<file path="config.mk">
export PLATFORM = asap7
export DESIGN_NAME = mem_reg_buf
export DESIGN_NICKNAME = d
export VERILOG_FILES = /design/src/rtl/mem_reg_buf.sv
export SDC_FILE = /design/constraint.sdc
export NUM_CORES = 1
export LEC_CHECK = 0
export BUFFER_PORTS_ARGS = -buffer_cell BUFx2_ASAP7_75t_R
export CORE_ASPECT_RATIO = 1.2
export CORE_MARGIN = 0.75
export CORE_UTILIZATION = 45
export CORNER = BC
export DETAILED_ROUTE_END_ITERATION = 16
export GPL_TIMING_DRIVEN = 0
export HOLD_SLACK_MARGIN = 10.0
export PLACE_DENSITY_LB_ADDON = 0.05
export SLEW_MARGIN = 10
export SYNTH_ARGS = -nofsm -noshare
export SYNTH_HDL_FRONTEND = slang
export SYNTH_SLANG_ARGS = --single-unit
</file>
<file path="constraint.sdc">
# times in ps, capacitances in fF
create_clock -name clk -period 633 [get_ports clk]
set_clock_uncertainty 15 [all_clocks]
set_input_delay 0 -clock clk [delete_from_list [all_inputs] [get_ports clk]]
set_output_delay 0 -clock clk [all_outputs]
set_load 1 [all_outputs]
</file>
<file path="src/rtl/mem_reg_buf.sv">
// rtl/mem_reg_buf.sv - circular word buffer between two request/acknowledge links
// Define MEM_REG_BUF_LEVEL_EN to expose the registered occupancy on port level.
module mem_reg_buf #(
   parameter int          REG_WIDTH = 2,
   parameter int          DEPTH     = 4,
   parameter logic [15:0] ENC       = "TP"
) (
   input  logic                 clk,
   input  logic                 rst,
   input  logic [REG_WIDTH-1:0] in_data,
   input  logic                 in_req,
   output logic                 in_ack,
   output logic [REG_WIDTH-1:0] out_data,
   output logic                 out_req,
   input  logic                 out_ack
`ifdef MEM_REG_BUF_LEVEL_EN
   ,
   output logic [$clog2(DEPTH+1)-1:0] level
`endif
);
   localparam int AW    = $clog2(DEPTH);
   localparam int CW    = $clog2(DEPTH+1);
   localparam bit IS_TP = (ENC == "TP");

   if (ENC != "TP" && ENC != "FP") begin : g_bad_enc
      $error("mem_reg_buf: ENC must be TP or FP");
   end
   if (DEPTH < 2 || (DEPTH & (DEPTH - 1)) != 0) begin : g_bad_depth
      $error("mem_reg_buf: DEPTH must be a power of 2 and at least 2");
   end

   typedef enum logic       {IN_IDLE, IN_ACKED}      in_state_t;
   typedef enum logic [1:0] {O_IDLE, O_REQ, O_RTZ}   out_state_t;

   logic [REG_WIDTH-1:0] mem [DEPTH];
   logic [AW-1:0]        wptr, rptr;
   logic [CW-1:0]        count;
   in_state_t            in_state, in_state_n;
   out_state_t           out_state, out_state_n;
   logic                 in_ack_n, out_req_n, push, pop;
   logic [REG_WIDTH-1:0] out_data_n;

   // Input link: a word is taken only while the buffer has room (pre-edge count).
   always_comb begin
      in_state_n = in_state;
      in_ack_n   = in_ack;
      push       = 1'b0;
      if (IS_TP) begin
         if (in_req != in_ack && count < CW'(DEPTH)) begin
            push     = 1'b1;
            in_ack_n = ~in_ack;
         end
      end else begin
         case (in_state)
            IN_IDLE: begin
               if (in_req && count < CW'(DEPTH)) begin
                  push       = 1'b1;
                  in_ack_n   = 1'b1;
                  in_state_n = IN_ACKED;
               end
            end
            IN_ACKED: begin
               if (!in_req) begin
                  in_ack_n   = 1'b0;
                  in_state_n = IN_IDLE;
               end
            end
            default: in_state_n = IN_IDLE;
         endcase
      end
   end

   // Output link: the head word is latched into out_data when offered and held until popped.
   always_comb begin
      out_state_n = out_state;
      out_req_n   = out_req;
      out_data_n  = out_data;
      pop         = 1'b0;
      case (out_state)
         O_IDLE: begin
            if (count != '0) begin
               out_data_n  = mem[rptr];
               out_req_n   = IS_TP ? ~out_req : 1'b1;
               out_state_n = O_REQ;
            end
         end
         O_REQ: begin
            if (IS_TP) begin
               if (out_ack == out_req) begin
                  pop         = 1'b1;
                  out_state_n = O_IDLE;
               end
            end else if (out_ack) begin
               pop         = 1'b1;
               out_req_n   = 1'b0;
               out_state_n = O_RTZ;
            end
         end
         O_RTZ: begin
            if (!out_ack) out_state_n = O_IDLE;
         end
         default: out_state_n = O_IDLE;
      endcase
   end

   always_ff @(posedge clk) begin
      if (!rst) begin
         in_state  <= IN_IDLE;
         out_state <= O_IDLE;
         in_ack    <= 1'b0;
         out_req   <= 1'b0;
         out_data  <= '0;
         wptr      <= '0;
         rptr      <= '0;
         count     <= '0;
      end else begin
         in_state  <= in_state_n;
         out_state <= out_state_n;
         in_ack    <= in_ack_n;
         out_req   <= out_req_n;
         out_data  <= out_data_n;
         if (push) wptr <= wptr + AW'(1);
         if (pop)  rptr <= rptr + AW'(1);
         count <= count + CW'(push) - CW'(pop);
      end
   end

   always_ff @(posedge clk) begin
      if (push) mem[wptr] <= in_data;
   end

`ifdef MEM_REG_BUF_LEVEL_EN
   assign level = count;
`endif

endmodule

</file>
== Word level (Yosys, flattened, before mapping) ==
Memory sizes are Yosys's and may differ from the RTL's. A register that Yosys moved wholly into a read port is not among the register bits.
Index checks and enable logic that the tools add are counted.
Word-level totals
  memories kept: 1
  input port bits: 6
  RAM bits: 8
  logic and storage cells: 36
  register bits after elaboration: 11
Operators by class
  add/subtract/negate cells: 4
  muxes and demuxes: 9
  order comparisons: 1
  reduce and logical (&&, ||, !) cells: 6
  eq/ne operators: 7
  bitwise gates (word level): 2
Memories
  mem: words 4, bits a word 2, read ports 1, clocked after memory_dff 1, write ports 1, RTL line 35  | logic [REG_WIDTH-1:0] mem [DEPTH];
Operator list (count)
  2-bit 2-to-1 mux: 3
  2-bit != test (second input constant): 3
  2-bit one-hot mux with 3 select lines: 1
  1-bit 2-to-1 mux: 5
  2-bit by 1-bit adder with 2-bit output (second input constant): 2
  3-bit by 1-bit adder with 3-bit output: 1
  3-bit less-than comparator (second input constant): 1
  3-bit AND reduction: 1
  3-bit nonzero test: 1
  3-bit by 1-bit subtractor with 3-bit output: 1
  2-bit by 1-bit equality test with 1-bit output (second input constant): 1
  2-bit equality test (second input constant): 1
  2-bit zero test: 1
  1-bit NOT: 2
  2-bit AND reduction: 1
  1-bit equality test: 1
  1-bit logical AND: 1
  1-bit zero test: 1
  1-bit != test: 1

== Longest topological paths before layout ==
Gate-level depths: netlist of the first run.
  word-level depth: 5
  gate-level depth with buffers: 8
  depth with buffers taken out: 8

== Worst setup path after synthesis of the first run ==
OpenSTA, ideal clock, no wires.
  path type: register -> register
  from: reg in_ack
  to: reg count[2]
  path slack: 397.6 ps
  setup time: 15.0 ps
  path buffers: 0
  stages on the path, launching flop included: 9
  data arrival time: 205.3 ps
  cell sequence: DFFHQNx1 -> XOR2x2 -> OA211x2 -> NOR2x1 -> NOR2x1 -> FAx1 -> XNOR2x2 -> XNOR2x2 -> AND2x2
Between the ends
  cells in the longest elaborated chain, start to end: 5
RTL lines
  start: declaration: RTL line 12  | output logic in_ack,
  start signal: assignment: RTL line 119  | in_ack <= in_ack_n;
  1-bit != test: RTL line 49  | if (in_req != in_ack && count < CW'(DEPTH)) begin
  1-bit logical AND: RTL line 49
  1-bit 2-to-1 mux: RTL line 49
  3-bit by 1-bit adder with 3-bit output: RTL line 124  | count <= count + CW'(push) - CW'(pop);
  3-bit by 1-bit subtractor with 3-bit output: RTL line 124
  end signal: assignment: RTL line 124
  end: declaration: RTL line 37  | logic [CW-1:0] count;
No other way between the ends.
A chain may end at the register's enable or synchronous reset.

== Worst setup path in the final report of the first run ==
Same ends and word-level chain as after synthesis.

==> results of run 1 <==
how the worst min path moves through the flow:
stage               slack (ps)  cells past startpoint       start             endpoint
CTS                         10                      5      in_req  in_ack$_SDFFE_PN0P_
global route                12                      5      in_req  in_ack$_SDFFE_PN0P_
finish                      12                      5      in_req  in_ack$_SDFFE_PN0P_
floorplan                   -9                      1  in_data[0]  mem[0][0]$_DFFE_PP_
detailed placement           6                      2  in_data[0]  mem[1][0]$_DFFE_PP_
global placement             6                      2  in_data[0]  mem[2][0]$_DFFE_PP_
logic make-up after synthesis:
logic type / count (synthesis)
compound gates: 20
simple gates: 38
buf+inv: 19
fa+ha+maj: 1
xor+xnor: 9
flops: 20
worst min-delay path, cell delays in order:
cell and delay, ps:
BUFx2 10, BUFx2 16, BUFx2 14, OA211x2 21, BUFx2 13
cells in the final DEF (no fill, tap or decap), types with 2 or more instances in the layout:
cell type,n
OR4x2,4
BUFx2,36
OAI21x1,2
XOR2x2,2
DFFHQNx1,20
NAND2x1,15
OA211x2,8
AND2x2,8
NOR2x1,2
XNOR2x1,2
XNOR2x2,5
OA21x2,8
OR3x1,3
INVx1,16
AND3x1,5
registers in the layout, indices dropped and copies added, names as in the netlist:
name,flops
in_ack,1
out_state,1
out_data,2
wptr,2
mem,8
count,3
rptr,2
out_req,1
routing by layer:
metal	routed length, µm	GRT usage [%]	vias up
M2	86	12.02	489
M7	0	0	-
M6	0	0	0
M1	-	-	408
M4	9	1.884	9
M5	5	2.332	0
M3	111	13.24	24
final cells by class:
cell class	instances	area share [%]
repair buffers	30	12.28
multi-input cells	68	40.95
plain buffers	3	1.228
clock inverters	1	0.4095
well taps	44	7.207
clock buffers	3	1.228
inverters	16	3.931
flip-flops and latches	20	32.76
power breakdown:
| part | leakage, nW | internal [mW] | total, mW | switching (mW) |
|---|---|---|---|---|
| logic | 7.76 | 0.0768 | 0.124 | 0.0475 |
| registers | 3.08 | 0.0839 | 0.103 | 0.0187 |
| clock network | 0.179 | 0.00737 | 0.0234 | 0.0161 |
through the flow:
step / cells / hold slack, ps / util (%) / cell area, µm² / worst slack [ps]
floorplan: 107 / -9.427 / - / 14.04 / 397.6
global placement: 160 / 6.308 / 53.00 / 15.98 / 393.2
detailed placement: 160 / 6.170 / 53.00 / 15.98 / 389.9
CTS: 185 / 10.28 / 59.04 / 17.80 / 393.3
global route: 185 / 11.87 / 59.04 / 17.80 / 385.4
finish: 185 / 11.70 / 59.04 / 17.80 / 393.7
==> run_results.csv, run 1 <==
group,metric,value,unit
floorplan,core-area,30.15,µm²
power,ir_drop,0.005610,V
sta,timing.fmax,4.178,GHz
setup_path,crit_arrival,254,ps
route,wl_per_cell,1.151,µm
power,total_power,0.2504,mW
sta,max_slew_margin,88.13,%
yosys,ys_seq_area_share,41.54,%
route,avgViaCountPerCell,5.027,
global_route,track_usage,6.116,%
sta,tightest_slew,37.99,ps
sta,rsz0062_at_grt,"no",
floorplan,start_util,46.57,%
setup_path,rr_startpoint,"in_ack$_SDFFE_PN0P_",
place,gp_congestion,0.5023,
final_layout,final_nets,149,
floorplan,rows,22,
yosys,ys_ff_latch,20,
setup_path,path_class,"flop to flop",
global_route,grt_start_max_net_pins,13,
job,drv_cap,0,
floorplan,die_h,7.619,µm
setup_path,rr_worst_depth,8,
setup_path,cp.depth,8,
yosys,synth.area.top_cells,"DFFHQNx1 42%, NAND2x1 9.3%, OA211x2 6.6%",
clock_network,path_clk_slew,26,ps
sta,finalSetupTns,0,ps
setup_path,cp_data_required_time,648,ps
yosys,yosys.area_share.simple,24.51,%
floorplan,die_w,6.599,µm
yosys,yosysWarnings,1,
clock_network,cts.sinks,20,
yosys,synth_compound_area_share,15.47,%
final_layout,ff_latch_area,5.832,µm²
yosys,yosys-top-cells-count,"20 x DFFHQNx1, 16 x INVx1, 15 x NAND2x1",
yosys,syn_inst,107,
setup_path,startpoint,"in_ack$_SDFFE_PN0P_",
setup_path,path_max_fanout,5,
route,drt-initial-drc-count,8,
yosys,yosys.area_share.adder,1.454,%
place,port_buffers,9,
floorplan,die_area,50.28,µm²
setup_path,rr_endpoint,"count[2]$_SDFF_PN0_",
setup_path,crit_buf_inv,0,
sta,period_needed,239.3,ps
global_route,grt_pass1_wl,386,µm
yosys,synth_top_cell_by_area,"DFFHQNx1",
clock_network,clock_path_buffers,2,
clock_network,cts_setup_buffers,0,
yosys,yosysMostFrequentCell,"DFFHQNx1",
final_layout,multi_input_area,7.290,µm²
clock_network,h-tree-depth,1,
route,ant_nets,0,
outcome,status,"completed",
final_layout,fillers,162,
setup_path,end_kind,"flop",
yosys,syn_avg_cell_area,0.1312,µm²
yosys,synth.cell_area,14.04,µm²
final_layout,drive_gt1_share,52.48,%
setup_path,cp_slowest_cell,"DFFHQNx1",
global_route,overflow,0,
yosys,syn_nets,114,
setup_path,critPathTopFamily,"XOR/XNOR gates",
sta,fin_crit_sh,37.81,%
yosys,synth_top_area_share,41.54,%
clock_network,cts_buffers,3,
place,hpwl,154.3,µm
route,drc,0,
setup_path,r2r_slack,394,ps
power,p_leak,11.02,nW
clock_network,clk_latency,35,ps
setup_path,path_cells,"XOR2x2 > OA211x2 > NOR2x1 > NOR2x1 > FAx1 > XNOR2x2 > XNOR2x2 > AND2x2",
hold_path,hold_path.class,"input pin to flop",
sta,drv_slew,0,
route,routed-via-count,930,
setup_path,cp-endpoint,"count[2]$_SDFF_PN0_",
sta,report.final.setup_viol,0,
clock_network,cts_resized,0,
setup_path,startpoint_type,"flop",
yosys,synth_ff_type,"DFFHQNx1",
yosys,async_flop_share,0,%
clock_network,cts_hold_buf,21,
route,wl,213,µm
final_layout,insertedDiodeCount,0,
global_route,grt_pass1_vias,976,
clock_network,cts_root_buffer,"BUFx2",
setup_path,critPathMaxStageDelay,53,ps
yosys,synth_cell_types,19,
yosys,synth_comb_area_leader,"simple AND/OR/NAND/NOR gates",
route,drtPass1Iterations,2,
power,p_per_area,14070,nW/µm²
sta,finalHoldViolations,0,
clock_network,cts_tree,"done",
final_layout,syn2layout_area_growth,26.79,%
yosys,synthXorXnorAreaFrac,10.49,%
floorplan,io_pins,10,
(Power assumes the default switching activity.)
==> inputs of run 2 (changes only) <==
==> constraint.sdc (replaced) <==
# times in ps, capacitances in fF
create_clock -name clk -period 230 [get_ports clk]
set_clock_uncertainty 15 [all_clocks]
set_input_delay 0 -clock clk [delete_from_list [all_inputs] [get_ports clk]]
set_output_delay 0 -clock clk [all_outputs]
set_load 1 [all_outputs]
==> run_results.csv, run 2 (synthesis gave the netlist of run 1 again) <==
group,metric,value,unit
setup_path,rr_startpoint,"out_req$_SDFFE_PN0P_",
final_layout,postLayoutCoreUtil,60.20,%
clock_network,clock_path_buffers,2,
clock_network,cts_root_buffer,"BUFx2",
place,hpwl,151.2,µm
route,drt-initial-drc-count,8,
setup_path,end_kind,"flop",
setup_path,crit_arrival,242,ps
hold_path,hp-start,"in_req",
route,wl,214,µm
clock_network,cts_buffers,3,
final_layout,final_nets,152,
final_layout,final_cell_mix,"34 x BUFx2, 19 x DFFHQNx1, 16 x INVx1",
sta,drv_slew,0,
power,p_sw,0.2262,mW
clock_network,cts_tree,"done",
floorplan,die_area,50.28,µm²
sta,fin_crit_sh,99.51,%
clock_network,clk_latency,35,ps
setup_path,cp_slowest_cell,"DFFHQNx1",
clock_network,h-tree-depth,1,
final_layout,regMostFlops,"mem",
power,p_per_area,39010,nW/µm²
route,avgViaCountPerCell,4.947,
setup_path,critPathMaxStageDelay,49,ps
setup_path,path_cells,"XOR2x2 > OA211x2 > NOR2x1 > NOR2x1 > FAx1 > XNOR2x2 > XNOR2x2 > AND2x2",
power,comb_power_share,50.5,%
final_layout,syn2layout_area_growth,29.28,%
clock_network,path_clk_slew,26,ps
setup_path,r2r_slack,1,ps
floorplan,die_h,7.619,µm
power,switching_share,31.94,%
job,drv_cap,0,
route,wl_per_cell,1.138,µm
route,routed-via-count,930,
route,drc,0,
final_layout,top_regs,"mem x8, count x3",
setup_path,cp.depth,8,
place,gp_congestion,0.5023,
global_route,grt_pass1_vias,988,
final_layout,largest_reg_flops,8,
sta,finalHoldViolations,0,
floorplan,start_util,46.57,%
clock_network,cts.sinks,20,
sta,timing.fmax,4.369,GHz
power,p_leak,11.41,nW
sta,max_slew_margin,87.81,%
route,drtPass1Iterations,2,
power,seqPwrFrac,39.6,%
floorplan,core-area,30.15,µm²
global_route,grt_start_max_net_pins,12,
sta,report.final.setup_viol,0,
place,dp.cells,160,
place,port_buffers,9,
sta,period_needed,228.9,ps
setup_path,path_class,"flop to flop",
setup_path,rr_worst_depth,8,
global_route,grt_pass1_wl,378,µm
final_layout,insertedDiodeCount,0,
setup_path,cp-endpoint,"count[2]$_SDFF_PN0_",
sta,tightest_slew,39.00,ps
final_layout,final_common_cell,"BUFx2",
floorplan,io_pins,10,
final_layout,stdcell_count,188,
final_layout,fillers,164,
final_layout,drive_gt1_share,54.17,%
setup_path,path_max_fanout,3,
setup_path,crit_buf_inv,0,
setup_path,startpoint,"out_req$_SDFFE_PN0P_",
power,p_int,0.4820,mW
floorplan,die_w,6.599,µm
power,clock_power_share,10.0,%
global_route,overflow,0,
floorplan,rows,22,
setup_path,critPathTopFamily,"XOR/XNOR gates",
setup_path,rr_endpoint,"count[2]$_SDFF_PN0_",
setup_path,startpoint_type,"flop",
outcome,status,"completed",
sta,rsz0062_at_grt,"yes",
hold_path,hold_path.class,"input pin to flop",
power,ir_drop,0.01788,V
setup_path,cp_data_required_time,243,ps
sta,hold_ws,11.30,ps
global_route,track_usage,6.023,%
route,ant_nets,0,
[run 2: cell types whose count changed in the layout (fill, tap and decap cells not counted)]
| cell | change |
|---|---|
| BUFx3 | +5 |
| BUFx2 | -2 |
| INVx3 | -1 |
| DFFHQNx1 | -1 |
| DFFHQNx2 | +1 |
| BUFx4f | +1 |
[run 2: per-layer routing]
layer	vias to the layer above	wire length (µm)	global-route usage, %
M1	414	-	-
M2	483	88	12.29
M3	25	110	12.80
M6	0	0	0
M4	8	8	1.455
M5	0	7	2.504
M7	-	0	0
[run 2: tightest hold or removal path, cell delays in order]
cell and delay [ps]:
BUFx2 10, BUFx2 16, XNOR2x1 8, AND2x2 15, AO21x1 14, AND3x1 12
[run 2: per-stage QoR]
stage / setup TNS [ps] / total power, mW / instance area, µm² / setup WS (ps)
finish: 0 / 0.7082 / 18.15 / 1.118
global placement: -8.197 / 0.6049 / 15.98 / -8.197
floorplan: -3.845 / 0.5737 / 14.04 / -3.845
CTS: -2.352 / 0.7126 / 18.15 / -2.352
global route: -4.652 / 0.7371 / 18.15 / -4.652
detailed placement: -10.50 / 0.6086 / 15.98 / -10.50
[run 2: worst min path at each step]
| stage | end | slack (ps) | depth (start not counted) |
|---|---|---|---|
| floorplan | mem[0][0]$_DFFE_PP_ | -9 | 1 |
| global placement | mem[2][1]$_DFFE_PP_ | 6 | 2 |
| detailed placement | mem[1][1]$_DFFE_PP_ | 6 | 2 |
| CTS | wptr[1]$_SDFFE_PN0P_ | 11 | 6 |
| global route | wptr[1]$_SDFFE_PN0P_ | 12 | 6 |
| finish | wptr[1]$_SDFFE_PN0P_ | 11 | 6 |
[run 2: power by group through the flow]
stage          Combinational [mW]  Clock, mW  Sequential, mW
2_1_floorplan               0.291          0           0.283
3_3_place_gp                0.317          0           0.288
3_5_place_dp                0.320          0           0.288
4_1_cts                     0.360     0.0719           0.281
5_1_grt                     0.376     0.0755           0.285
6_report                    0.358     0.0705           0.280
[run 2: area by class of cell]
cell class / instances / area, µm² / area share, %
timing repair buffer: 33 / 2.479 / 13.65
sequential: 20 / 5.847 / 32.21
tap: 44 / 1.283 / 7.068
inverter: 16 / 0.6998 / 3.855
clock buffer: 4 / 0.3353 / 1.847
buffer: 3 / 0.2187 / 1.205
multi-input combinational: 68 / 7.290 / 40.16
[run 2: timing repair]
item                                    4_1_cts  5_1_grt
cloned                                        0        0
endpoints found under the setup margin        1        1
hold buffers                                 19        0
resized for setup                             1        0
hold endpoints to repair                     20        0
pin swaps                                     6        1
setup buffers                                 5        0
==> inputs of run 3 (changes only) <==
--- a/config.mk
+++ b/config.mk
@@ -6,7 +6,7 @@
 export NUM_CORES = 1
 export LEC_CHECK = 0
 export BUFFER_PORTS_ARGS = -buffer_cell BUFx2_ASAP7_75t_R
-export CORE_ASPECT_RATIO = 1.2
+export CORE_ASPECT_RATIO = 0.7
 export CORE_MARGIN = 0.75
 export CORE_UTILIZATION = 45
 export CORNER = BC
==> run_results.csv, run 3 (synthesis gave the netlist of run 1 again) <==
group,metric,value,unit
sta,tightest_slew,39.88,ps
sta,hold_ws,12.81,ps
outcome,violations,"negative setup slack",
final_layout,insertedDiodeCount,0,
sta,max_slew_margin,87.54,%
global_route,use_m2,13.91,%
floorplan,io_pins,10,
place,hpwl,155.7,µm
route,m2Wirelength,101,µm
floorplan,rows,17,
global_route,grt_pass1_vias,945,
sta,fin_crit_sh,101.2,%
hold_path,hold_path.class,"input pin to flop",
setup_path,cp_slowest_cell,"DFFHQNx2",
sta,drv_slew,0,
clock_network,cts_buffers,3,
final_layout,top_regs,"mem x8, count x3",
route,ant_nets,0,
final_layout,syn2layout_area_growth,28.55,%
final_layout,final_common_cell,"BUFx2",
clock_network,cts.sinks,20,
setup_path,path_cells,"XNOR2x1 > OA211x2 > NOR2x1 > NOR2x1 > FAx1 > XNOR2x2 > XNOR2x2 > AND2x2",
global_route,grt_start_max_net_pins,13,
final_layout,final_nets,155,
final_layout,regMostFlops,"mem",
floorplan,die_h,6.173,µm
sta,timing.fmax,4.296,GHz
clock_network,clk_latency,36,ps
setup_path,path_class,"flop to flop",
global_route,grt-busiest-layer,"M2",
setup_path,end_kind,"flop",
setup_path,crit_buf_inv,0,
final_layout,fillers,163,
power,p_leak,11.59,nW
floorplan,die_w,8.176,µm
clock_network,path_clk_slew,28,ps
route,drtPass1Iterations,2,
final_layout,drive_gt1_share,56.46,%
sta,rsz0062_at_grt,"yes",
power,p_per_area,39060,nW/µm²
route,route.m4.wl,16,µm
route,avgViaCountPerCell,5.442,
setup_path,path_max_fanout,4,
floorplan,core-area,30.49,µm²
route,drt-initial-drc-count,12,
power,total_power,0.7050,mW
clock_network,cts_tree,"done",
clock_network,h-tree-depth,1,
sta,finalHoldViolations,0,
setup_path,critPathTopFamily,"XOR/XNOR gates",
setup_path,critPathMaxStageDelay,53,ps
clock_network,cts_root_buffer,"BUFx2",
floorplan,start_util,46.06,%
clock_network,clock_path_buffers,2,
job,drv_cap,0,
sta,setup_ws,-2.762,ps
floorplan,die_area,50.47,µm²
global_route,gr-usage-m3,13.05,%
global_route,overflow,0,
route,wl_m3,111,µm
final_layout,postLayoutCoreUtil,59.21,%
route,wl_per_cell,1.282,µm
setup_path,cp_data_required_time,243,ps
setup_path,startpoint_type,"flop",
global_route,track_usage,6.454,%
route,drc,0,
sta,finalSetupTns,-2.762,ps
final_layout,final_cell_mix,"38 x BUFx2, 19 x DFFHQNx1, 15 x NAND2x1",
place,gp_congestion,0.4926,
setup_path,crit_arrival,246,ps
route,routed-via-count,985,
outcome,status,"finished with violations",
global_route,gr-usage-m4,3.033,%
global_route,grt_pass1_wl,392,µm
final_layout,largest_reg_flops,8,
route,wl,232,µm
place,port_buffers,9,
power,ir_drop,0.007415,V
sta,period_needed,232.8,ps
sta,report.final.setup_viol,1,
[run 3: changes by cell type in the layout (fill, tap and decap cells not counted)]
cell and delta:
INVx3 +1, BUFx3 -1, INVx1 -2, BUFx2 +4, BUFx4f -1, INVx2 +2
[run 3: final cells by class]
| type | instances | area, µm² | area share (%) |
|---|---|---|---|
| inverter | 16 | 0.7290 | 4.039 |
| clock buffer | 3 | 0.2187 | 1.212 |
| buffer | 3 | 0.2187 | 1.212 |
| clock inverter | 1 | 0.07290 | 0.4039 |
| sequential | 20 | 5.847 | 32.39 |
| tap | 34 | 0.9914 | 5.493 |
| multi-input combinational | 68 | 7.290 | 40.39 |
| timing repair buffer | 36 | 2.683 | 14.86 |
[run 3: timing repair]
action                                 4_1_cts  5_1_grt
endpoints found under the hold margin       20        0
hold buffers                                23        0
setup buffers                                3        1
pin swaps                                    5        3
setup endpoints to repair                    1        1
cloned                                       0        0
resized for setup                            1        2
[run 3: tightest hold or removal path, cell delays in order]
cell and delay [ps]:
BUFx2 11, BUFx2 12, BUFx2 12, BUFx2 12, BUFx2 15, OA21x2 17
[run 3: worst paths after layout]
check                                               from                        to  slack (ps)  depth (start not counted)
worst max-delay path                 in_ack$_SDFFE_PN0P_       count[2]$_SDFF_PN0_          -3                          8
worst min-delay path                          in_data[0]       mem[1][0]$_DFFE_PP_          13                          6
worst max register to register       in_ack$_SDFFE_PN0P_       count[2]$_SDFF_PN0_          -3                          8
worst min register to register  out_data[1]$_SDFFE_PN0P_  out_data[1]$_SDFFE_PN0P_          31                          2
[run 3: metrics by stage]
stage | area, µm² | setup WS, ps | cells
after floorplan | 14.04 | -3.845 | 107
after global placement | 15.69 | -9.440 | 150
after detailed placement | 15.69 | -12.89 | 150
after CTS | 17.93 | -6.476 | 180
after global routing | 18.05 | -9.620 | 181
final | 18.05 | -2.762 | 181
[run 3: report_power, final]
part           internal [mW]  switching (mW)
Sequential             0.231          0.0517
Combinational          0.220           0.137
Clock                 0.0203          0.0445
[run 3: routing by layer]
layer | vias up | share of wire (%)
M7 | - | 0
M6 | 0 | 0
M5 | 0 | 1.3
M4 | 8 | 6.9
M3 | 28 | 48
M2 | 527 | 44
M1 | 422 | -
